This run uses the ASAP7 PDK with modified .lib files. The gates' delay, capacitance and power values were changed, so the results differ from those of the original ASAP7. The other PDK files (.lef, .gds, wire RC) are unchanged.

`src/rtl/uart_pkg.sv`:
```
// Shared definitions for the UART receive path: frame geometry, FSM states
// and the clock-to-baud divider helper.
package uart_pkg;

  localparam int DATA_BITS = 8;

  // PARITY is only entered when the receiver is built with UART_RX_PARITY_EN.
  typedef enum logic [2:0] {
    ST_IDLE,
    ST_START,
    ST_DATA,
    ST_PARITY,
    ST_STOP
  } rx_state_e;

  // Clocks per bit, truncated. The receiver needs at least 4 for a sane mid-bit sample.
  function automatic int calc_div(input int clk_hz, input int baud);
    return clk_hz / baud;
  endfunction

endpackage

```
`src/rtl/uart_receiver_if.sv`:
```
// Byte stream and sticky status between the UART receiver (master) and its
// consumer on the IO page (slave).
interface uart_receiver_if;

  logic [7:0] o_data;
  logic       o_valid;
  logic       i_ready;
  logic       i_clr_err;
  logic       o_overrun;
  logic       o_frame_err;
  logic       o_parity_err;

  modport master (
    output o_data, o_valid, o_overrun, o_frame_err, o_parity_err,
    input  i_ready, i_clr_err
  );

  modport slave (
    input  o_data, o_valid, o_overrun, o_frame_err, o_parity_err,
    output i_ready, i_clr_err
  );

endinterface

```
`src/rtl/uart_rx_fifo.sv`:
```
// Small synchronous FIFO with a registered head word. Pointers carry one extra
// wrap bit so full and empty fall out of a single compare.
module uart_rx_fifo #(
  parameter int WIDTH      = 8,
  parameter int DEPTH_LOG2 = 2
) (
  input  logic             clk,
  input  logic             reset,
  input  logic             push_i,
  input  logic [WIDTH-1:0] din_i,
  input  logic             pop_i,
  output logic [WIDTH-1:0] head_o,
  output logic             full_o,
  output logic             empty_o
);

  localparam int DEPTH = 1 << DEPTH_LOG2;
  localparam int PTR_W = DEPTH_LOG2 + 1;
  localparam logic [PTR_W-1:0] FULL_XOR = PTR_W'(DEPTH);

  logic [WIDTH-1:0] mem_q [DEPTH];
  logic [PTR_W-1:0] wr_q, wr_d;
  logic [PTR_W-1:0] rd_q, rd_d;
  logic [WIDTH-1:0] head_q, head_d;
  logic             do_push, do_pop;

  assign empty_o = (wr_q == rd_q);
  assign full_o  = ((wr_q ^ rd_q) == FULL_XOR);

  // A full FIFO still accepts a push when the head leaves in the same cycle.
  assign do_push = push_i & (~full_o | pop_i);
  assign do_pop  = pop_i & ~empty_o;

  always_comb begin
    wr_d = wr_q + PTR_W'(do_push);
    rd_d = rd_q + PTR_W'(do_pop);
    // The new head is being written right now when it lands in the slot rd_d points to.
    if (do_push && (wr_q == rd_d)) head_d = din_i;
    else                           head_d = mem_q[rd_d[DEPTH_LOG2-1:0]];
  end

  // NOTE: storage has no reset; pointers alone define which entries are live.
  always_ff @(posedge clk) begin
    if (do_push) mem_q[wr_q[DEPTH_LOG2-1:0]] <= din_i;
  end

  always_ff @(posedge clk) begin
    if (reset) begin
      wr_q   <= '0;
      rd_q   <= '0;
      head_q <= '0;
    end else begin
      wr_q   <= wr_d;
      rd_q   <= rd_d;
      head_q <= head_d;
    end
  end

  assign head_o = head_q;

endmodule

```
`src/rtl/uart_receiver.sv`:
```
// 8N1 UART receiver with a byte FIFO and sticky error flags.
// Define UART_RX_PARITY_EN to receive 8E1 frames and drive o_parity_err.
module uart_receiver
  import uart_pkg::*;
#(
  parameter int clk_freq_hz     = 100000000,
  parameter int baud_rate       = 1000000,
  parameter int FIFO_DEPTH_LOG2 = 2
) (
  input  logic           clk,
  input  logic           reset,
  input  logic           i_uart_rx,
  uart_receiver_if.master bus
);

  localparam int DIV   = calc_div(clk_freq_hz, baud_rate);
  localparam int CNT_W = $clog2(DIV);
  localparam int IDX_W = $clog2(DATA_BITS);
  localparam logic [CNT_W-1:0] CNT_FULL = CNT_W'(DIV - 1);
  localparam logic [CNT_W-1:0] CNT_HALF = CNT_W'(DIV / 2 - 1);
  localparam logic [IDX_W-1:0] IDX_LAST = IDX_W'(DATA_BITS - 1);

  rx_state_e            state_q, state_d;
  logic [1:0]           sync_q;
  logic [CNT_W-1:0]     cnt_q, cnt_d;
  logic [IDX_W-1:0]     idx_q, idx_d;
  logic [DATA_BITS-1:0] shift_q, shift_d;
  logic                 armed_q, armed_d;
  logic                 ovr_q, ovr_d;
  logic                 ferr_q, ferr_d;
  logic                 rx_s, rx_push, frame_set, ovr_set;
  logic                 fifo_full, fifo_empty;
`ifdef UART_RX_PARITY_EN
  logic                 par_ok_q, par_ok_d;
  logic                 perr_q, perr_d;
  logic                 par_set;
`endif

  assign rx_s = sync_q[1];

  // NOTE: every output of this block gets a default first, so no path infers a latch.
  always_comb begin
    state_d   = state_q;
    cnt_d     = cnt_q;
    idx_d     = idx_q;
    shift_d   = shift_q;
    armed_d   = armed_q | rx_s;
    rx_push   = 1'b0;
    frame_set = 1'b0;
`ifdef UART_RX_PARITY_EN
    par_ok_d  = par_ok_q;
    par_set   = 1'b0;
`endif
    case (state_q)
      ST_IDLE: begin
        if (!rx_s && armed_q) begin
          state_d = ST_START;
          cnt_d   = CNT_HALF;
        end
      end
      ST_START: begin
        if (cnt_q != '0)  cnt_d   = cnt_q - CNT_W'(1);
        else if (rx_s)    state_d = ST_IDLE;
        else begin
          state_d = ST_DATA;
          cnt_d   = CNT_FULL;
          idx_d   = '0;
        end
      end
      ST_DATA: begin
        if (cnt_q != '0) cnt_d = cnt_q - CNT_W'(1);
        else begin
          shift_d[idx_q] = rx_s;
          cnt_d          = CNT_FULL;
          idx_d          = idx_q + IDX_W'(1);
          if (idx_q == IDX_LAST) begin
`ifdef UART_RX_PARITY_EN
            state_d = ST_PARITY;
`else
            state_d = ST_STOP;
`endif
          end
        end
      end
`ifdef UART_RX_PARITY_EN
      ST_PARITY: begin
        if (cnt_q != '0) cnt_d = cnt_q - CNT_W'(1);
        else begin
          par_ok_d = (rx_s == ^shift_q);
          par_set  = (rx_s != ^shift_q);
          cnt_d    = CNT_FULL;
          state_d  = ST_STOP;
        end
      end
`endif
      ST_STOP: begin
        if (cnt_q != '0) cnt_d = cnt_q - CNT_W'(1);
        else begin
          state_d = ST_IDLE;
          if (rx_s) begin
`ifdef UART_RX_PARITY_EN
            rx_push = par_ok_q;
`else
            rx_push = 1'b1;
`endif
          end else begin
            // A low stop bit may be a break; wait for the line to go high first.
            frame_set = 1'b1;
            armed_d   = 1'b0;
          end
        end
      end
      default: state_d = ST_IDLE;
    endcase
  end

  // Set wins over a simultaneous clear; a full FIFO drops the byte unless it pops now.
  assign ovr_set = rx_push & fifo_full & ~bus.i_ready;
  assign ovr_d   = (ovr_q & ~bus.i_clr_err) | ovr_set;
  assign ferr_d  = (ferr_q & ~bus.i_clr_err) | frame_set;
`ifdef UART_RX_PARITY_EN
  assign perr_d  = (perr_q & ~bus.i_clr_err) | par_set;
`endif

  // NOTE: sequential state uses non-blocking assignments so all flops sample pre-edge values.
  always_ff @(posedge clk) begin
    if (reset) begin
      sync_q   <= 2'b11;
      state_q  <= ST_IDLE;
      cnt_q    <= '0;
      idx_q    <= '0;
      shift_q  <= '0;
      armed_q  <= 1'b1;
      ovr_q    <= 1'b0;
      ferr_q   <= 1'b0;
`ifdef UART_RX_PARITY_EN
      par_ok_q <= 1'b0;
      perr_q   <= 1'b0;
`endif
    end else begin
      sync_q   <= {sync_q[0], i_uart_rx};
      state_q  <= state_d;
      cnt_q    <= cnt_d;
      idx_q    <= idx_d;
      shift_q  <= shift_d;
      armed_q  <= armed_d;
      ovr_q    <= ovr_d;
      ferr_q   <= ferr_d;
`ifdef UART_RX_PARITY_EN
      par_ok_q <= par_ok_d;
      perr_q   <= perr_d;
`endif
    end
  end

  uart_rx_fifo #(
    .WIDTH      (DATA_BITS),
    .DEPTH_LOG2 (FIFO_DEPTH_LOG2)
  ) u_fifo (
    .clk     (clk),
    .reset   (reset),
    .push_i  (rx_push),
    .din_i   (shift_q),
    .pop_i   (bus.i_ready),
    .head_o  (bus.o_data),
    .full_o  (fifo_full),
    .empty_o (fifo_empty)
  );

  assign bus.o_valid     = ~fifo_empty;
  assign bus.o_overrun   = ovr_q;
  assign bus.o_frame_err = ferr_q;
`ifdef UART_RX_PARITY_EN
  assign bus.o_parity_err = perr_q;
`else
  assign bus.o_parity_err = 1'b0;
`endif

endmodule

```
`src/flat_wrapper.sv`:
```
// flat-port wrapper written by rule: the top's interface ports become plain ports
module uart_receiver_flat import uart_pkg::*;
#(
  parameter int clk_freq_hz     = 100000000,
  parameter int baud_rate       = 1000000,
  parameter int FIFO_DEPTH_LOG2 = 2
)
  (clk, reset, i_uart_rx, bus_o_data, bus_o_valid, bus_o_overrun, bus_o_frame_err, bus_o_parity_err, bus_i_ready, bus_i_clr_err);
  uart_receiver_if bus_i ();
  input  logic clk;
  input  logic reset;
  input  logic i_uart_rx;
  output wire logic [$bits(bus_i.o_data)-1:0] bus_o_data;
  output wire logic [$bits(bus_i.o_valid)-1:0] bus_o_valid;
  output wire logic [$bits(bus_i.o_overrun)-1:0] bus_o_overrun;
  output wire logic [$bits(bus_i.o_frame_err)-1:0] bus_o_frame_err;
  output wire logic [$bits(bus_i.o_parity_err)-1:0] bus_o_parity_err;
  input wire logic [$bits(bus_i.i_ready)-1:0] bus_i_ready;
  input wire logic [$bits(bus_i.i_clr_err)-1:0] bus_i_clr_err;
  assign bus_o_data = bus_i.o_data;
  assign bus_o_valid = bus_i.o_valid;
  assign bus_o_overrun = bus_i.o_overrun;
  assign bus_o_frame_err = bus_i.o_frame_err;
  assign bus_o_parity_err = bus_i.o_parity_err;
  assign bus_i.i_ready = bus_i_ready;
  assign bus_i.i_clr_err = bus_i_clr_err;
  uart_receiver #(.clk_freq_hz(clk_freq_hz), .baud_rate(baud_rate), .FIFO_DEPTH_LOG2(FIFO_DEPTH_LOG2)) u_core (.clk(clk), .reset(reset), .i_uart_rx(i_uart_rx), .bus(bus_i));
endmodule
```
`config.mk`:
```
export PLATFORM = asap7
export DESIGN_NAME = uart_receiver_flat
export DESIGN_NICKNAME = d
export VERILOG_FILES = /design/src/rtl/uart_pkg.sv /design/src/rtl/uart_receiver_if.sv /design/src/rtl/uart_rx_fifo.sv /design/src/rtl/uart_receiver.sv /design/src/flat_wrapper.sv
export SDC_FILE = /design/constraint.sdc
export NUM_CORES = 1
export LEC_CHECK = 0
export ABC_AREA = 1
export BC_NLDM_LIB_FILES = /design/modified/asap7sc7p5t_AO_RVT_FF_nldm_211120.lib /design/modified/asap7sc7p5t_INVBUF_RVT_FF_nldm_220122.lib /design/modified/asap7sc7p5t_OA_RVT_FF_nldm_211120.lib /design/modified/asap7sc7p5t_SIMPLE_RVT_FF_nldm_211120.lib /design/modified/asap7sc7p5t_SEQ_RVT_FF_nldm_220123.lib
export BUFFER_PORTS_ARGS = -buffer_cell BUFx2_ASAP7_75t_R
export CORE_UTILIZATION = 49
export CORNER = BC
export DETAILED_ROUTE_END_ITERATION = 8
export GPL_TIMING_DRIVEN = 0
export PLACE_DENSITY = 0.68
export SETUP_SLACK_MARGIN = 2.0
export SLEW_MARGIN = 40
export SYNTH_ARGS = -nofsm -noshare
export SYNTH_HDL_FRONTEND = slang
export SYNTH_SLANG_ARGS = --single-unit
```
`constraint.sdc`:
```
# times in ps, capacitances in fF
create_clock -name clk -period 850 [get_ports clk]
set_input_delay 170 -clock clk [delete_from_list [all_inputs] [get_ports clk]]
set_output_delay 170 -clock clk [all_outputs]
set_load 1 [all_outputs]
```
`asap7_excerpts/config.mk`:
```
# Some lines of asap7/config.mk
# A value set with ?= is a default, which the design's own settings replace.
export DONT_USE_CELLS          = *x1p*_ASAP7* *xp*_ASAP7*
export DONT_USE_CELLS          += SDF* ICG*
export MIN_ROUTING_LAYER       ?= M2
export MIN_CLK_ROUTING_LAYER   ?= M4
export MAX_ROUTING_LAYER       ?= M7
```
`asap7_excerpts/tech.lef`:
```
# Some lines of asap7/lef/asap7_tech_1x_201209.lef
LAYER M1
  TYPE ROUTING ;
  DIRECTION VERTICAL ;
  PITCH 0.036 ;
  WIDTH 0.018 ;
END M1
LAYER M2
  TYPE ROUTING ;
  DIRECTION HORIZONTAL ;
  WIDTH 0.018 ;
  PITCH 0.045 0.036 ;
END M2
LAYER M3
  TYPE ROUTING ;
  DIRECTION VERTICAL ;
  PITCH 0.036 ;
  WIDTH 0.018 ;
END M3
LAYER M4
  TYPE ROUTING ;
  DIRECTION HORIZONTAL ;
  PITCH 0.048 ;
  WIDTH 0.024 ;
END M4
LAYER M5
  TYPE ROUTING ;
  DIRECTION VERTICAL ;
  PITCH 0.048 ;
  WIDTH 0.024 ;
END M5
LAYER M6
  TYPE ROUTING ;
  DIRECTION HORIZONTAL ;
  PITCH 0.064 ;
  WIDTH 0.032 ;
END M6
LAYER M7
  TYPE ROUTING ;
  DIRECTION VERTICAL ;
  PITCH 0.064 ;
  WIDTH 0.032 ;
  TYPE ROUTING ;
  DIRECTION VERTICAL ;
END M7
# Some lines of asap7/lef/asap7sc7p5t_28_R_1x_220121a.lef
SITE asap7sc7p5t
  CLASS CORE ;
  SIZE 0.054 BY 0.270 ;
END asap7sc7p5t
```
`asap7_excerpts/setRC.tcl`:
```
# Some lines of asap7/setRC.tcl
# kohm/um and fF/um, for estimates until the routed wires are extracted.
set_layer_rc -layer M2 -resistance 4.62311E-02 -capacitance 1.84542E-01
set_layer_rc -layer M3 -resistance 3.63251E-02 -capacitance 1.53955E-01
set_layer_rc -layer M4 -resistance 2.03083E-02 -capacitance 1.89434E-01
set_layer_rc -layer M5 -resistance 1.93005E-02 -capacitance 1.71593E-01
set_layer_rc -layer M6 -resistance 1.18619E-02 -capacitance 1.76146E-01
set_layer_rc -layer M7 -resistance 1.25311E-02 -capacitance 1.47030E-01
set_wire_rc -signal -resistance 3.23151E-02 -capacitance 1.73323E-01
set_wire_rc -clock -resistance 5.13971E-02 -capacitance 1.44549E-01
```
`asap7_excerpts/modified/cells.lib`:
```
/* Modified .lib (not the original ASAP7 values) */
/* An excerpt, not the whole library; the values are the modified ones that the flow read. Cells:
   for some kinds of gate, the type with the most total area after synthesis of the first run. It
   also covers part of the worst setup path after synthesis of the first run. Delay tables are given
   for some arcs of that path, cut to the rows and columns near its slews and loads. The other
   tables are samples, cut to their first index points. Units and nominal conditions, the same in
   each file, are given once. Everything else is left out. */
/* /design/modified/asap7sc7p5t_AO_RVT_FF_nldm_211120.lib (modified) */
library (asap7sc7p5t_AO_RVT_FF_nldm_211120) {
  delay_model : table_lookup;
  capacitive_load_unit (1,ff);
  leakage_power_unit : "1pW";
  time_unit : "1ps";
  voltage_unit : "1V";
  nom_voltage : 0.77;
  lu_table_template (delay_template_7x7_x1) {
    variable_1 : input_net_transition;
    variable_2 : total_output_net_capacitance;
  }
  power_lut_template (power_template_7x7_x1) {
    variable_1 : input_transition_time;
    variable_2 : total_output_net_capacitance;
  }
  cell (AO21x1_ASAP7_75t_R) {
    area : 0.08748;
    leakage_power () {
      value : 68.8927;
    }
    pin (Y) {
      direction : output;
      function : "(A1 * A2) + (B)";
      timing () {
        related_pin : "A1";
        timing_sense : positive_unate;
        timing_type : combinational;
        cell_rise (delay_template_7x7_x1) {
          index_1 ("5, 10, 20");
          index_2 ("0.72, 1.44");
          values ( \
            "16.7355, 19.8228", \
            "17.9271, 21.0195", \
            "19.9001, 23.049" \
          );
        }
      }
      internal_power () {
        related_pin : "B";
        when : "(!A1 * !A2)";
        rise_power (power_template_7x7_x1) {
          index_1 ("5, 10");
          index_2 ("0.72, 1.44");
          values ( \
            "0.0834572, 0.0873834", \
            "0.0794499, 0.0826807" \
          );
        }
      }
    }
    pin (A1) {
      direction : input;
      capacitance : 0.80601;
    }
    pin (A2) {
      direction : input;
      capacitance : 0.824425;
    }
    pin (B) {
      direction : input;
      capacitance : 0.824802;
    }
  }
}
/* /design/modified/asap7sc7p5t_INVBUF_RVT_FF_nldm_220122.lib (modified) */
library (asap7sc7p5t_INVBUF_RVT_FF_nldm_211120) {
  lu_table_template (delay_template_7x7_x1) {
    variable_1 : input_net_transition;
    variable_2 : total_output_net_capacitance;
  }
  cell (BUFx2_ASAP7_75t_R) {
    area : 0.0729;
    leakage_power () {
      value : 69.5829;
    }
    pin (Y) {
      direction : output;
      function : "A";
    }
    pin (A) {
      direction : input;
      capacitance : 0.502027;
    }
  }
  cell (BUFx6f_ASAP7_75t_R) {
    area : 0.1458;
    pin (Y) {
      direction : output;
      function : "A";
      timing () {
        related_pin : "A";
        timing_sense : positive_unate;
        timing_type : combinational;
        cell_fall (delay_template_7x7_x1) {
          index_1 ("20, 40, 80");
          index_2 ("11.52, 23.04");
          values ( \
            "22.0427, 27.1831", \
            "26.9516, 32.2028", \
            "33.9023, 39.3372" \
          );
        }
      }
    }
    pin (A) {
      direction : input;
      capacitance : 1.15985;
    }
  }
  cell (INVx1_ASAP7_75t_R) {
    area : 0.04374;
    leakage_power () {
      value : 33.5947;
    }
    pin (Y) {
      direction : output;
      function : "!A";
      timing () {
        related_pin : "A";
        timing_sense : negative_unate;
        timing_type : combinational;
        cell_rise (delay_template_7x7_x1) {
          index_1 ("5, 10, 20");
          index_2 ("2.88, 5.76");
          values ( \
            "14.9859, 25.3434", \
            "17.2458, 27.6573", \
            "22.0218, 32.4387" \
          );
        }
      }
    }
    pin (A) {
      direction : input;
      capacitance : 0.711065;
    }
  }
}
/* /design/modified/asap7sc7p5t_OA_RVT_FF_nldm_211120.lib (modified) */
library (asap7sc7p5t_OA_RVT_FF_nldm_211120) {
  lu_table_template (delay_template_7x7_x1) {
    variable_1 : input_net_transition;
    variable_2 : total_output_net_capacitance;
  }
  cell (OAI21x1_ASAP7_75t_R) {
    area : 0.11664;
    leakage_power () {
      value : 107.142;
    }
    pin (Y) {
      direction : output;
      function : "(!A1 * !A2) + (!B)";
      timing () {
        related_pin : "A1";
        timing_sense : negative_unate;
        timing_type : combinational;
        cell_rise (delay_template_7x7_x1) {
          index_1 ("5, 10");
          index_2 ("0.72, 1.44, 2.88");
          values ( \
            "11.7411, 14.6917, 20.4004", \
            "14.0595, 16.9637, 22.6899" \
          );
        }
      }
    }
    pin (A1) {
      direction : input;
      capacitance : 1.17725;
    }
    pin (A2) {
      direction : input;
      capacitance : 1.02497;
    }
    pin (B) {
      direction : input;
      capacitance : 1.30995;
    }
  }
}
/* /design/modified/asap7sc7p5t_SIMPLE_RVT_FF_nldm_211120.lib (modified) */
library (asap7sc7p5t_SIMPLE_RVT_FF_nldm_250407) {
  lu_table_template (delay_template_7x7) {
    variable_1 : input_net_transition;
    variable_2 : total_output_net_capacitance;
  }
  power_lut_template (power_template_7x7) {
    variable_1 : input_transition_time;
    variable_2 : total_output_net_capacitance;
  }
  cell (AND2x2_ASAP7_75t_R) {
    area : 0.08748;
    cell_leakage_power : 78.595;
    leakage_power () {
      value : 78.595;
    }
    pin (Y) {
      direction : output;
      function : "(A * B)";
      timing () {
        related_pin : "A";
        timing_sense : positive_unate;
        timing_type : combinational;
        cell_rise (delay_template_7x7) {
          index_1 ("10, 20");
          index_2 ("1.44, 2.88, 5.76");
          values ( \
            "16.1074, 18.6905, 23.1446", \
            "17.9061, 20.5029, 24.9702" \
          );
        }
      }
    }
    pin (A) {
      direction : input;
      capacitance : 0.74084;
    }
    pin (B) {
      direction : input;
      capacitance : 0.755884;
    }
  }
  cell (NAND2x1_ASAP7_75t_R) {
    area : 0.08748;
    cell_leakage_power : 49.6555;
    leakage_power () {
      value : 49.6555;
    }
    pin (Y) {
      direction : output;
      function : "(!A) + (!B)";
      timing () {
        related_pin : "A";
        timing_sense : negative_unate;
        timing_type : combinational;
        cell_rise (delay_template_7x7) {
          index_1 ("10, 20, 40");
          index_2 ("0.72, 1.44");
          values ( \
            "14.8425, 18.025", \
            "19.425, 23.2116", \
            "26.0582, 30.9247" \
          );
        }
      }
    }
    pin (A) {
      direction : input;
      capacitance : 1.42425;
    }
    pin (B) {
      direction : input;
      capacitance : 1.42633;
    }
  }
  cell (NOR2x1_ASAP7_75t_R) {
    area : 0.08748;
    cell_leakage_power : 33.4872;
    leakage_power () {
      value : 33.4872;
    }
    pin (Y) {
      direction : output;
      function : "(!A * !B)";
      timing () {
        related_pin : "B";
        timing_sense : negative_unate;
        timing_type : combinational;
        cell_rise (delay_template_7x7) {
          index_1 ("10, 20");
          index_2 ("0.72, 1.44");
          values ( \
            "7.8653, 10.0902", \
            "9.75706, 12.7357" \
          );
        }
        cell_fall (delay_template_7x7) {
          index_1 ("10, 20");
          index_2 ("0.72, 1.44");
          values ( \
            "7.5903, 9.70738", \
            "9.42701, 12.2264" \
          );
        }
      }
      internal_power () {
        related_pin : "B";
        rise_power (power_template_7x7) {
          index_1 ("5, 10");
          index_2 ("0.72, 1.44, 2.88");
          values ( \
            "0.483705, 0.494883, 0.503874", \
            "0.471276, 0.480547, 0.492764" \
          );
        }
      }
    }
    pin (A) {
      direction : input;
      capacitance : 1.23107;
    }
    pin (B) {
      direction : input;
      capacitance : 1.24773;
    }
  }
  cell (NOR2x2_ASAP7_75t_R) {
    area : 0.1458;
    pin (Y) {
      direction : output;
      function : "(!A * !B)";
      timing () {
        related_pin : "B";
        timing_sense : negative_unate;
        timing_type : combinational;
        cell_rise (delay_template_7x7) {
          index_1 ("20, 40");
          index_2 ("5.76, 11.52, 23.04");
          values ( \
            "17.6978, 25.7656, 41.703", \
            "22.6198, 32.4345, 48.6188" \
          );
        }
      }
    }
    pin (A) {
      direction : input;
      capacitance : 2.38239;
    }
    pin (B) {
      direction : input;
      capacitance : 2.51604;
    }
  }
  cell (OR4x1_ASAP7_75t_R) {
    area : 0.10206;
    cell_leakage_power : 43.7057;
    leakage_power () {
      value : 43.7057;
    }
    pin (Y) {
      direction : output;
      function : "(A) + (B) + (C) + (D)";
      timing () {
        related_pin : "A";
        timing_sense : positive_unate;
        timing_type : combinational;
        cell_rise (delay_template_7x7) {
          index_1 ("5, 10, 20");
          index_2 ("0.72, 1.44, 2.88");
          values ( \
            "10.4719, 12.634, 16.689", \
            "11.9681, 14.1329, 18.1997", \
            "14.0306, 16.2386, 20.34" \
          );
        }
      }
    }
    pin (A) {
      direction : input;
      capacitance : 0.867148;
    }
    pin (B) {
      direction : input;
      capacitance : 0.810011;
    }
    pin (C) {
      direction : input;
      capacitance : 0.808281;
    }
    pin (D) {
      direction : input;
      capacitance : 0.832185;
    }
  }
  cell (TIELOx1_ASAP7_75t_R) {
    area : 0.04374;
    cell_leakage_power : 1.33714;
    leakage_power () {
      value : 1.33714;
    }
    pin (L) {
      direction : output;
      function : "0";
    }
  }
  cell (XOR2x2_ASAP7_75t_R) {
    area : 0.16038;
    cell_leakage_power : 152.988;
    leakage_power () {
      value : 152.988;
    }
    pin (Y) {
      direction : output;
      function : "(A * !B) + (!A * B)";
      timing () {
        related_pin : "A";
        timing_sense : non_unate;
        timing_type : combinational;
        cell_rise (delay_template_7x7) {
          index_1 ("5, 10, 20");
          index_2 ("1.44, 2.88");
          values ( \
            "37.084, 41.2344", \
            "39.4396, 43.5966", \
            "43.5364, 47.6969" \
          );
        }
      }
    }
    pin (A) {
      direction : input;
      capacitance : 0.906202;
    }
    pin (B) {
      direction : input;
      capacitance : 0.984383;
    }
  }
}
/* /design/modified/asap7sc7p5t_SEQ_RVT_FF_nldm_220123.lib (modified) */
library (asap7sc7p5t_SEQ_RVT_FF_nldm_220123) {
  lu_table_template (delay_template_7x7) {
    variable_1 : input_net_transition;
    variable_2 : total_output_net_capacitance;
  }
  power_lut_template (passive_power_template_7x1) {
    variable_1 : input_transition_time;
  }
  cell (DFFHQNx1_ASAP7_75t_R) {
    area : 0.2916;
    leakage_power () {
      value : 167.275;
    }
    pin (QN) {
      direction : output;
      function : "IQN";
      timing () {
        related_pin : "CLK";
        timing_sense : non_unate;
        timing_type : rising_edge;
        cell_rise (delay_template_7x7) {
          index_1 ("5, 10");
          index_2 ("0.72, 1.44, 2.88");
          values ( \
            "57.0458, 62.6757, 71.8806", \
            "59.704, 65.2666, 74.482" \
          );
        }
      }
    }
    pin (CLK) {
      direction : input;
      capacitance : 0.50113;
      internal_power () {
        when : "(!D * !QN)";
        fall_power (passive_power_template_7x1) {
          index_1 ("5, 10, 20");
          values ( \
            "0.576651, 0.571996, 0.567854" \
          );
        }
      }
    }
    pin (D) {
      direction : input;
      capacitance : 0.596496;
    }
    ff (IQN,IQNN) {
      clocked_on : "CLK";
      next_state : "!D";
    }
  }
}
```
# results with the modified .lib
# Use of the excerpt's cells after synthesis of the first run
[synth_cells_by_type]
columns = ["cell_type", "n", "total_area_um2"]
rows = [
  ["DFFHQNx1", 72, 20.995],
  ["NOR2x1", 107, 9.360],
  ["AO21x1", 48, 4.199],
  ["AND2x2", 32, 2.799],
  ["INVx1", 60, 2.624],
  ["NAND2x1", 19, 1.662],
  ["BUFx2", 18, 1.312],
  ["OAI21x1", 9, 1.050],
  ["NOR2x2", 6, 0.875],
  ["XOR2x2", 2, 0.321],
  ["BUFx6f", 2, 0.292],
  ["OR4x1", 1, 0.102],
  ["TIELOx1", 1, 0.044],
  ["types not in the excerpt (14)", 95, 11.372],
  ["total", 472, 57.008],
]

# Slew, load and delay along the worst setup path after synthesis of the first run
# No wires, ideal clock.
[synth_launch]
path_kind = "input port to flip-flop"
input_arrival_ps = 170.0
[synth_arcs]
columns = ["cell_type", "arc", "edges", "input_slew_ps", "fanout", "output_load_fF", "arc_delay_ps"]
rows = [
  ["INVx1", "A -> Y", "fall -> rise", 0.0, 3, 4.53, 18.6],
  ["NOR2x2", "A -> Y", "rise -> fall", 38.5, 3, 4.61, 20.9],
  ["NOR2x2", "B -> Y", "fall -> rise", 24.0, 8, 12.85, 29.0],
  ["NOR2x2", "B -> Y", "rise -> fall", 47.6, 8, 9.88, 29.7],
  ["BUFx6f", "A -> Y", "fall -> fall", 36.9, 10, 11.94, 26.4],
  ["NOR2x1", "B -> Y", "fall -> rise", 15.3, 1, 1.25, 10.8],
  ["NOR2x1", "B -> Y", "rise -> fall", 16.4, 1, 1.25, 10.6],
  ["NOR2x1", "B -> Y", "fall -> rise", 14.4, 1, 1.25, 10.6],
  ["NOR2x1", "B -> Y", "rise -> fall", 16.4, 1, 1.38, 11.1],
  ["NAND2x1", "A -> Y", "fall -> rise", 15.7, 1, 0.74, 17.6],
  ["AND2x2", "A -> Y", "rise -> rise", 18.6, 1, 0.60, 16.1],
]
[synth_path_end]
t_arrival_ps = 371.4
required_ps = 824.6
slack_ps = 453.2

# results with the modified .lib
==> impl_metrics.yaml, run 1 <==
status:
  status: "complete, no violations"
finish:
  area_delta_synth_final_pct: 8.44
  drive_gt1_share_pct: 22.5
  final_cells: 580
  nNetsFinal: 502
  n_antenna_cell: 0
placed_design:
  place_inst: 564
  io_buffers: 14
  place_hpwl_um: 697
  place_ws_ps: 409
  place_congestion: 0.530
floorplan:
  io_pins: 17
  start_util_pct: 50.4
  rows: 39
  dieArea_sq_um: 163
  die_y_um: 12.8
  die_w_um: 12.8
  core_sq_um: 113
synthesis:
  syn_area_per_cell_sq_um: 0.121
  synth_largest_area_cell: "DFFHQNx1"
  yosys.area.top_type_share_pct: 36.8
  syn_inst: 472
  synth_cell_type_count: 27
  syn_nets: 477
  ys_seq_area_share_pct: 36.8
  ys_warn_count: 1
  synth_area_sq_um: 57.0
  synth_seq_cells: 72
  synthTopCellsByArea: "DFFHQNx1 (37%), NOR2x1 (16%), AO21x1 (7.4%), NOR3x1 (7.3%), AND2x2 (4.9%)"
cts:
  cts_tree: "built"
  insertion_delay_ps: 48
  postCtsHoldBufs: 0
  htree_num_levels: 3
  cts_sinks: 72
  clk_path_buf_depth: 2
  cts_setup_buffers: 0
  clk_pin_slew_ps: 18
  cts_root_buffer: "BUFx4"
  ctsResizeCount: 0
  cts_made_buffers: 9
sta:
  setup_violations: 0
  tightest_slew_ps: 75.4
  max_freq_ghz: 2.49
  grt_setup_unrepaired: "no"
  fin_skew_ps: 2.75
  finalCritPeriodShare_pct: 47.3
  hold_viol: 0
  maxSlewHeadroom_pct: 76.4
  final.setup.worst_slack_ps: 448
  slew_viol_final: 0
  setup_tns_ps: 0
  fin_crit_ps: 402
worst_hold_path:
  hp-class: "flip-flop to flip-flop"
drt:
  wl_um: 932
  drt_iter0_drc: 40
  vias: 3489
  vias_per_cell: 6.02
  wl_per_cell_um: 1.61
  dr.pass1.iters: 3
  drc_errors: 0
  postRouteAntennaNets: 0
grt:
  overflow: 0
  grt_max_degree: 12
  grtUsageTotal_pct: 7.44
  first_global_vias: 3233
  grt_pass1_wl_mm: 1.56
power:
  leakagePower_nw: 35.0
  irDropWorstVdd_uv: 2390
  powerDensity_mw_per_mm2: 7890
setup_path:
  crit_fanout: 4
  arrival_ps: 232
  start_kind: "flip-flop"
  reg2reg_slack_ps: 487
  critPathKind: "flip-flop to output port"
  required_ps: 680
  endpoint_kind: "output port"
job:
  maxCapViolCount: 0
[final cells by class]
type	count	area (sq um)
Tap cell	78	2.27
Sequential cell	72	21.0
Multi-Input combinational cell	314	31.3
Inverter	61	2.70
Clock inverter	3	0.175
Timing Repair Buffer	14	1.02
Tie cell	1	0.0437
Buffer	24	1.98
Fill cell	618	51.3
Clock buffer	13	1.34
[per-stage QoR]
| stage | total power [mW] | utilization, % | hold WS, ps | instance area [sq um] |
|---|---|---|---|---|
| floorplan | 0.397 | - | 55.0 | 57.0 |
| global placement | 0.422 | 53.3 | 56.1 | 60.3 |
| detailed placement | 0.423 | 53.3 | 56.5 | 60.3 |
| CTS | 0.490 | 54.6 | 56.9 | 61.8 |
| global route | 0.509 | 54.6 | 58.8 | 61.8 |
| finish | 0.488 | 54.6 | 56.6 | 61.8 |
[layer usage]
metal	routed length [um]	track usage (%)	share of wire [%]
M2	413	17.6	44
M3	454	14.6	49
M4	48	2.02	5.2
M5	16	2.08	1.7
M6	0	0	0
M7	0	0	0
[synth_stat cells]
cell and number:
AND2x2 32, AND2x4 1, AND3x1 24, AND4x1 9, AO21x1 48, AO32x1 2
AOI21x1 10, AOI221x1 1, BUFx2 18, BUFx3 3, BUFx4f 1, BUFx6f 2
DFFHQNx1 72, INVx1 60, INVx3 1, NAND2x1 19, NOR2x1 107, NOR2x2 6
NOR3x1 26, NOR3x2 1, OA211x2 5, OA21x2 10, OAI21x1 9, OR2x2 1
OR4x1 1, TIELOx1 1, XOR2x2 2
[cells by family (layout without fill, tap and decap cells)]
kind of cell | after synthesis | after routing | synth area share (%)
compound gates | 85 | 85 | 14.8
xor+xnor | 2 | 2 | 0.563
buf+inv | 85 | 115 | 8.21
flops | 72 | 72 | 36.8
other cells | 1 | 1 | 0.0767
simple gates | 227 | 227 | 39.5
[path summary, 6_finish.rpt]
path / start / endpoint / depth (start not counted)
max: u_core.u_fifo.rd_q[0]$_SDFF_PP0_ / bus_o_valid / 5
min: u_core.sync_q[0]$_SDFF_PP1_ / u_core.sync_q[1]$_SDFF_PP1_ / 1
max reg2reg: u_core.u_fifo.rd_q[0]$_SDFF_PP0_ / u_core.u_fifo.head_o[5]$_SDFF_PP0_ / 12
min reg2reg: u_core.sync_q[0]$_SDFF_PP1_ / u_core.sync_q[1]$_SDFF_PP1_ / 1
[report_power, final]
part	internal, mW	switching [mW]
Sequential	0.147	0.0211
Combinational	0.0929	0.158
Clock	0.0267	0.0424
Total	0.266	0.221
[cells in the final DEF (no fill, tap or decap), drive strengths merged]
cell,n
OA21,10
AO32,2
AND4,9
OR4,1
DFFHQN,72
OR2,1
NOR2,113
TIELO,1
NOR3,27
OA211,5
AND3,24
XOR2,2
INV,64
AOI21,10
AND2,33
BUF,51
NAND2,19
AO21,48
OAI21,9
AOI221,1
[critical path, stage by stage (launching register included)]
cell and delay, ps:
DFFHQNx1 86, AND2x2 32, NOR2x2 16, NOR3x2 21, INVx1 12, BUFx2 16
[state kept, by name (all words and copies together) (netlist names)]
name / flops
u_core.idx_q: 3
u_core.shift_q: 8
u_core.armed_q: 1
u_core.bus.o_frame_err: 1
u_core.state_q: 3
u_core.u_fifo.rd_q: 3
u_core.u_fifo.wr_q: 3
u_core.u_fifo.mem_q: 32
u_core.u_fifo.head_o: 8
u_core.bus.o_overrun: 1
u_core.cnt_q: 7
u_core.sync_q: 2
Note: power is estimated with default switching activity, not from simulation.
==> inputs of run 2 (changes only) <==
- PLACE_DENSITY: 0.68 -> 0.7
- clock period: 850 -> 340 ps (I/O delays scaled with it)
# results with the modified .lib
==> impl_metrics.yaml, run 2 (synthesis results as in run 1) <==
power:
  power_mw: 1.24
  powerDensity_mw_per_mm2: 19300
  leakagePower_nw: 37.7
  irDropWorstVdd_uv: 7060
floorplan:
  core_sq_um: 113
  io_pins: 17
  rows: 39
  die_w_um: 12.8
  die_y_um: 12.8
  start_util_pct: 50.4
  dieArea_sq_um: 163
setup_path:
  worst-path-buf-inv: 2
  worstSetupStartpoint: "u_core.u_fifo.wr_q[2]$_SDFF_PP0_"
  critPathKind: "flip-flop to flip-flop"
  crit_family: "simple AND/OR/NAND/NOR gates"
  required_ps: 376
  endpoint_kind: "flip-flop"
  path_cells: "AND2x2, NOR2x1, AND2x2, NAND2x1, BUFx3, AND3x1, AND2x2, BUFx2, OA21x2"
  critPathMaxStageDelay_ps: 79
  arrival_ps: 368
  crit_fanout: 10
  crit_top_cell: "AND2x2"
  r2r-start: "u_core.u_fifo.wr_q[2]$_SDFF_PP0_"
  start_kind: "flip-flop"
  critPathSlowestCell: "DFFHQNx1"
sta:
  final.setup.worst_slack_ps: 8.07
  fin_skew_ps: 2.90
  maxSlewHeadroom_pct: 81.1
  tightest_slew_ps: 60.4
  slew_viol_final: 0
  grt_setup_unrepaired: "yes"
  setup_violations: 0
  max_freq_ghz: 3.01
  hold_viol: 0
  fin_hold_ws_ps: 23.3
  fin_crit_ps: 332
  finalCritPeriodShare_pct: 97.6
finish:
  drive_gt1_share_pct: 27.0
  final_core_util_pct: 56.6
  final_cells: 601
  multi_input_area_sq_um: 31.5
  n_antenna_cell: 0
  nNetsFinal: 524
  fill_cells: 614
  layout_common_cells: "NOR2x1 (106), DFFHQNx1 (68), INVx1 (59)"
  largest_reg_flops: 32
  mostFrequentLayoutCell: "NOR2x1"
  seqCellArea_sq_um: 21.1
  area_delta_synth_final_pct: 12.3
cts:
  clk_pin_slew_ps: 19
  insertion_delay_ps: 49
  cts_root_buffer: "BUFx4"
  cts_made_buffers: 9
  cts_sinks: 72
  cts_tree: "built"
  clk_path_buf_depth: 2
  htree_num_levels: 3
worst_hold_path:
  worstHoldStart: "i_uart_rx"
  hp-class: "input pin to flip-flop"
drt:
  drt_iter0_drc: 57
  vias_per_cell: 6.02
  vias: 3619
  wl_per_cell_um: 1.57
  postRouteAntennaNets: 0
  wl_um: 942
  dr.pass1.iters: 4
  drc_errors: 0
status:
  status: "complete, no violations"
job:
  maxCapViolCount: 0
placed_design:
  place_inst: 564
  place_hpwl_um: 698
  place_congestion: 0.517
  place_ws_ps: -23.5
  io_buffers: 14
grt:
  grt_pass1_wl_mm: 1.56
  first_global_vias: 3367
  grt_max_degree: 13
  grtUsageTotal_pct: 7.35
  overflow: 0
-- run 2: metal layers --
| layer | up-vias | GRT usage [%] | routed length [um] |
|---|---|---|---|
| M2 | 1919 | 16.8 | 406 |
| M6 | 0 | 0 | 0 |
| M4 | 20 | 1.65 | 41 |
| M7 | - | 0 | 0 |
| M5 | 0 | 2.76 | 23 |
| M3 | 90 | 14.7 | 470 |
| M1 | 1590 | - | - |
-- run 2: area by class of cell --
type	count	share of cell area, %
buffer	24	3.30
clock buffer	10	1.55
clock inverter	5	0.638
inverter	61	4.26
multi-input combinational	314	49.2
sequential	72	32.9
tap	78	3.55
tie	1	0.0683
timing repair buffer	36	4.60
-- run 2: timing repair --
action,in CTS,in global routing
hold buffers,0,0
setup buffers,6,16
pin swaps,1,3
resized for setup,4,9
endpoints found under the setup margin,8,8
-- run 2: final timing paths --
kind	end	slack, ps	cells past startpoint
setup / recovery	u_core.u_fifo.wr_q[1]$_SDFF_PP0_	8	9
hold / removal	u_core.sync_q[0]$_SDFF_PP1_	23	2
setup reg to reg	u_core.u_fifo.wr_q[1]$_SDFF_PP0_	8	9
hold reg to reg	u_core.sync_q[1]$_SDFF_PP1_	57	1
-- run 2: stage by stage --
step                TNS, ps  instance area (sq um)
finish                    0                   64.0
global route              0                   64.0
CTS                       0                   62.4
detailed placement     -163                   60.4
global placement       -163                   60.4
floorplan                 0                   57.1
-- run 2: where the power goes --
part / switching, mW / internal, mW
registers: 0.0486 / 0.368
logic: 0.402 / 0.248
clock network: 0.115 / 0.0570
==> inputs of run 3 (changes only) <==
- CELL_PAD_IN_SITES_DETAIL_PLACEMENT: not set -> 0
- CELL_PAD_IN_SITES_GLOBAL_PLACEMENT: not set -> 2
- CORE_UTILIZATION: 49 -> 37
- PLACE_DENSITY: 0.7 -> not set
- PLACE_DENSITY_LB_ADDON: not set -> 0.1
# results with the modified .lib
==> impl_metrics.yaml, run 3 (synthesis results as in run 1) <==
placed_design:
  place_inst: 576
  io_buffers: 14
  place_congestion: 0.529
  place_hpwl_um: 812
sta:
  setup_violations: 0
  setup_tns_ps: 0
  fin_skew_ps: 2.67
  fin_crit_ps: 327
  finalCritPeriodShare_pct: 96.0
  grt_setup_unrepaired: "no"
  slew_viol_final: 0
  fin_hold_ws_ps: 23.8
  tightest_slew_ps: 68.4
  maxSlewHeadroom_pct: 78.6
  hold_viol: 0
  max_freq_ghz: 3.06
power:
  p_int_uw: 681
  switching_share_pct: 45.8
  leakagePower_nw: 38.3
  irDropWorstVdd_uv: 3710
  powerDensity_mw_per_mm2: 19300
  clkPwrFrac_pct: 13.3
  p_switching_uw: 575
  combPwrFrac_pct: 53.6
  power_mw: 1.26
  seq_power_share_pct: 33.1
finish:
  final_core_util_pct: 43.2
  nNetsFinal: 529
  largest_reg_flops: 32
  mostFrequentLayoutCell: "NOR2x1"
  multi_input_area_sq_um: 31.5
  area_delta_synth_final_pct: 13.9
  seqCellArea_sq_um: 21.1
  n_antenna_cell: 0
  layout_common_cells: "NOR2x1 (105), DFFHQNx1 (68), INVx1 (59)"
  final_cells: 618
  drive_gt1_share_pct: 27.8
  fill_cells: 800
floorplan:
  dieArea_sq_um: 208
  die_y_um: 14.4
  die_w_um: 14.4
  rows: 45
  io_pins: 17
  core_sq_um: 150
  start_util_pct: 37.9
setup_path:
  start_kind: "flip-flop"
  critPathSlowestCell: "DFFHQNx2"
  endpoint_kind: "flip-flop"
  path_cells: "INVx1, NOR3x1, AND4x1, AND2x2, BUFx3, OAI21x1, OR4x1, BUFx6f, NAND2x1, AND2x2"
  r2r-start: "u_core.state_q[0]$_SDFFE_PP0P_"
  critPathKind: "flip-flop to flip-flop"
  crit_fanout: 10
  critPathMaxStageDelay_ps: 83
  required_ps: 379
  arrival_ps: 365
  crit_top_cell: "AND2x2"
  worstSetupStartpoint: "u_core.state_q[0]$_SDFFE_PP0P_"
drt:
  drc_errors: 0
  postRouteAntennaNets: 0
  wl_per_cell_um: 1.87
  vias_per_cell: 6.15
  dr.pass1.iters: 3
  wl_mm: 1.16
  drt_iter0_drc: 67
  vias: 3803
grt:
  first_global_vias: 3376
  grt_pass1_wl_mm: 1.76
  grt_max_degree: 12
  grtUsageTotal_pct: 6.95
  overflow: 0
worst_hold_path:
  worstHoldStart: "i_uart_rx"
  hp-class: "input pin to flip-flop"
cts:
  postCtsHoldBufs: 0
  cts_tree: "built"
  insertion_delay_ps: 49
  htree_num_levels: 3
  cts_made_buffers: 9
  clk_path_buf_depth: 2
  cts_sinks: 72
  clk_pin_slew_ps: 17
  cts_root_buffer: "BUFx4"
status:
  status: "complete, no violations"
job:
  maxCapViolCount: 0
run 3: cell count changes in the layout (fill, tap and decap cells not counted), sizes merged:
cell  previous run  this run
INV             66        65
BUF             70        76
run 3: layer usage:
| metal | up-vias | wire [um] | part of all wire [%] | GRT usage [%] |
|---|---|---|---|---|
| M1 | 1600 | - | - | - |
| M2 | 2082 | 543 | 47 | 16.5 |
| M3 | 98 | 543 | 47 | 13.2 |
| M4 | 23 | 39 | 3.4 | 1.48 |
| M5 | 0 | 29 | 2.5 | 2.70 |
| M6 | 0 | 0 | 0 | 0 |
| M7 | - | 0 | 0 | 0 |
run 3: layout make-up:
| class | instances | area share [%] |
|---|---|---|
| multi-input cells | 314 | 48.6 |
| flip-flops and latches | 72 | 32.4 |
| well taps | 90 | 4.04 |
| inverters | 61 | 4.20 |
| tie cells | 1 | 0.0674 |
| clock inverters | 4 | 0.404 |
| plain buffers | 24 | 3.26 |
| repair buffers | 41 | 5.39 |
| clock buffers | 11 | 1.64 |
run 3: metrics by stage:
step / setup WS (ps) / cell area, sq um
finish: 13.5 / 64.9
global route: 2.31 / 64.9
CTS: 2.32 / 63.0
detailed placement: -29.2 / 60.7
global placement: -27.3 / 60.7
floorplan: 3.28 / 57.1
run 3: critical path, delay by kind of cell, from the launching register on:
kind	cells	cell delay, ps
flip-flops	1	83
buffers and inverters	3	67
AND/OR/NAND/NOR	6	142
AO/OA/AOI/OAI	1	18
run 3: path summary, 6_finish.rpt:
kind                                         to  slack (ps)  depth (start not counted)
max          u_core.u_fifo.head_o[6]$_SDFF_PP0_          13                         10
min                 u_core.sync_q[0]$_SDFF_PP1_          24                          2
min reg2reg         u_core.sync_q[1]$_SDFF_PP1_          56                          1
max reg2reg  u_core.u_fifo.head_o[6]$_SDFF_PP0_          13                         10
run 3: timing repair:
action | 4_1_cts | 5_1_grt
setup buffers | 8 | 19
gates resized for setup | 9 | 4
pin swaps | 2 | 2
setup endpoints to repair | 8 | 8
run 3: power by group through the flow:
stage          logic, mW  clock network (mW)  registers, mW
2_1_floorplan      0.565                   0          0.427
3_3_place_gp       0.635                   0          0.431
3_5_place_dp       0.634                   0          0.430
4_1_cts            0.649               0.171          0.419
5_1_grt            0.709               0.182          0.420
6_report           0.673               0.168          0.416
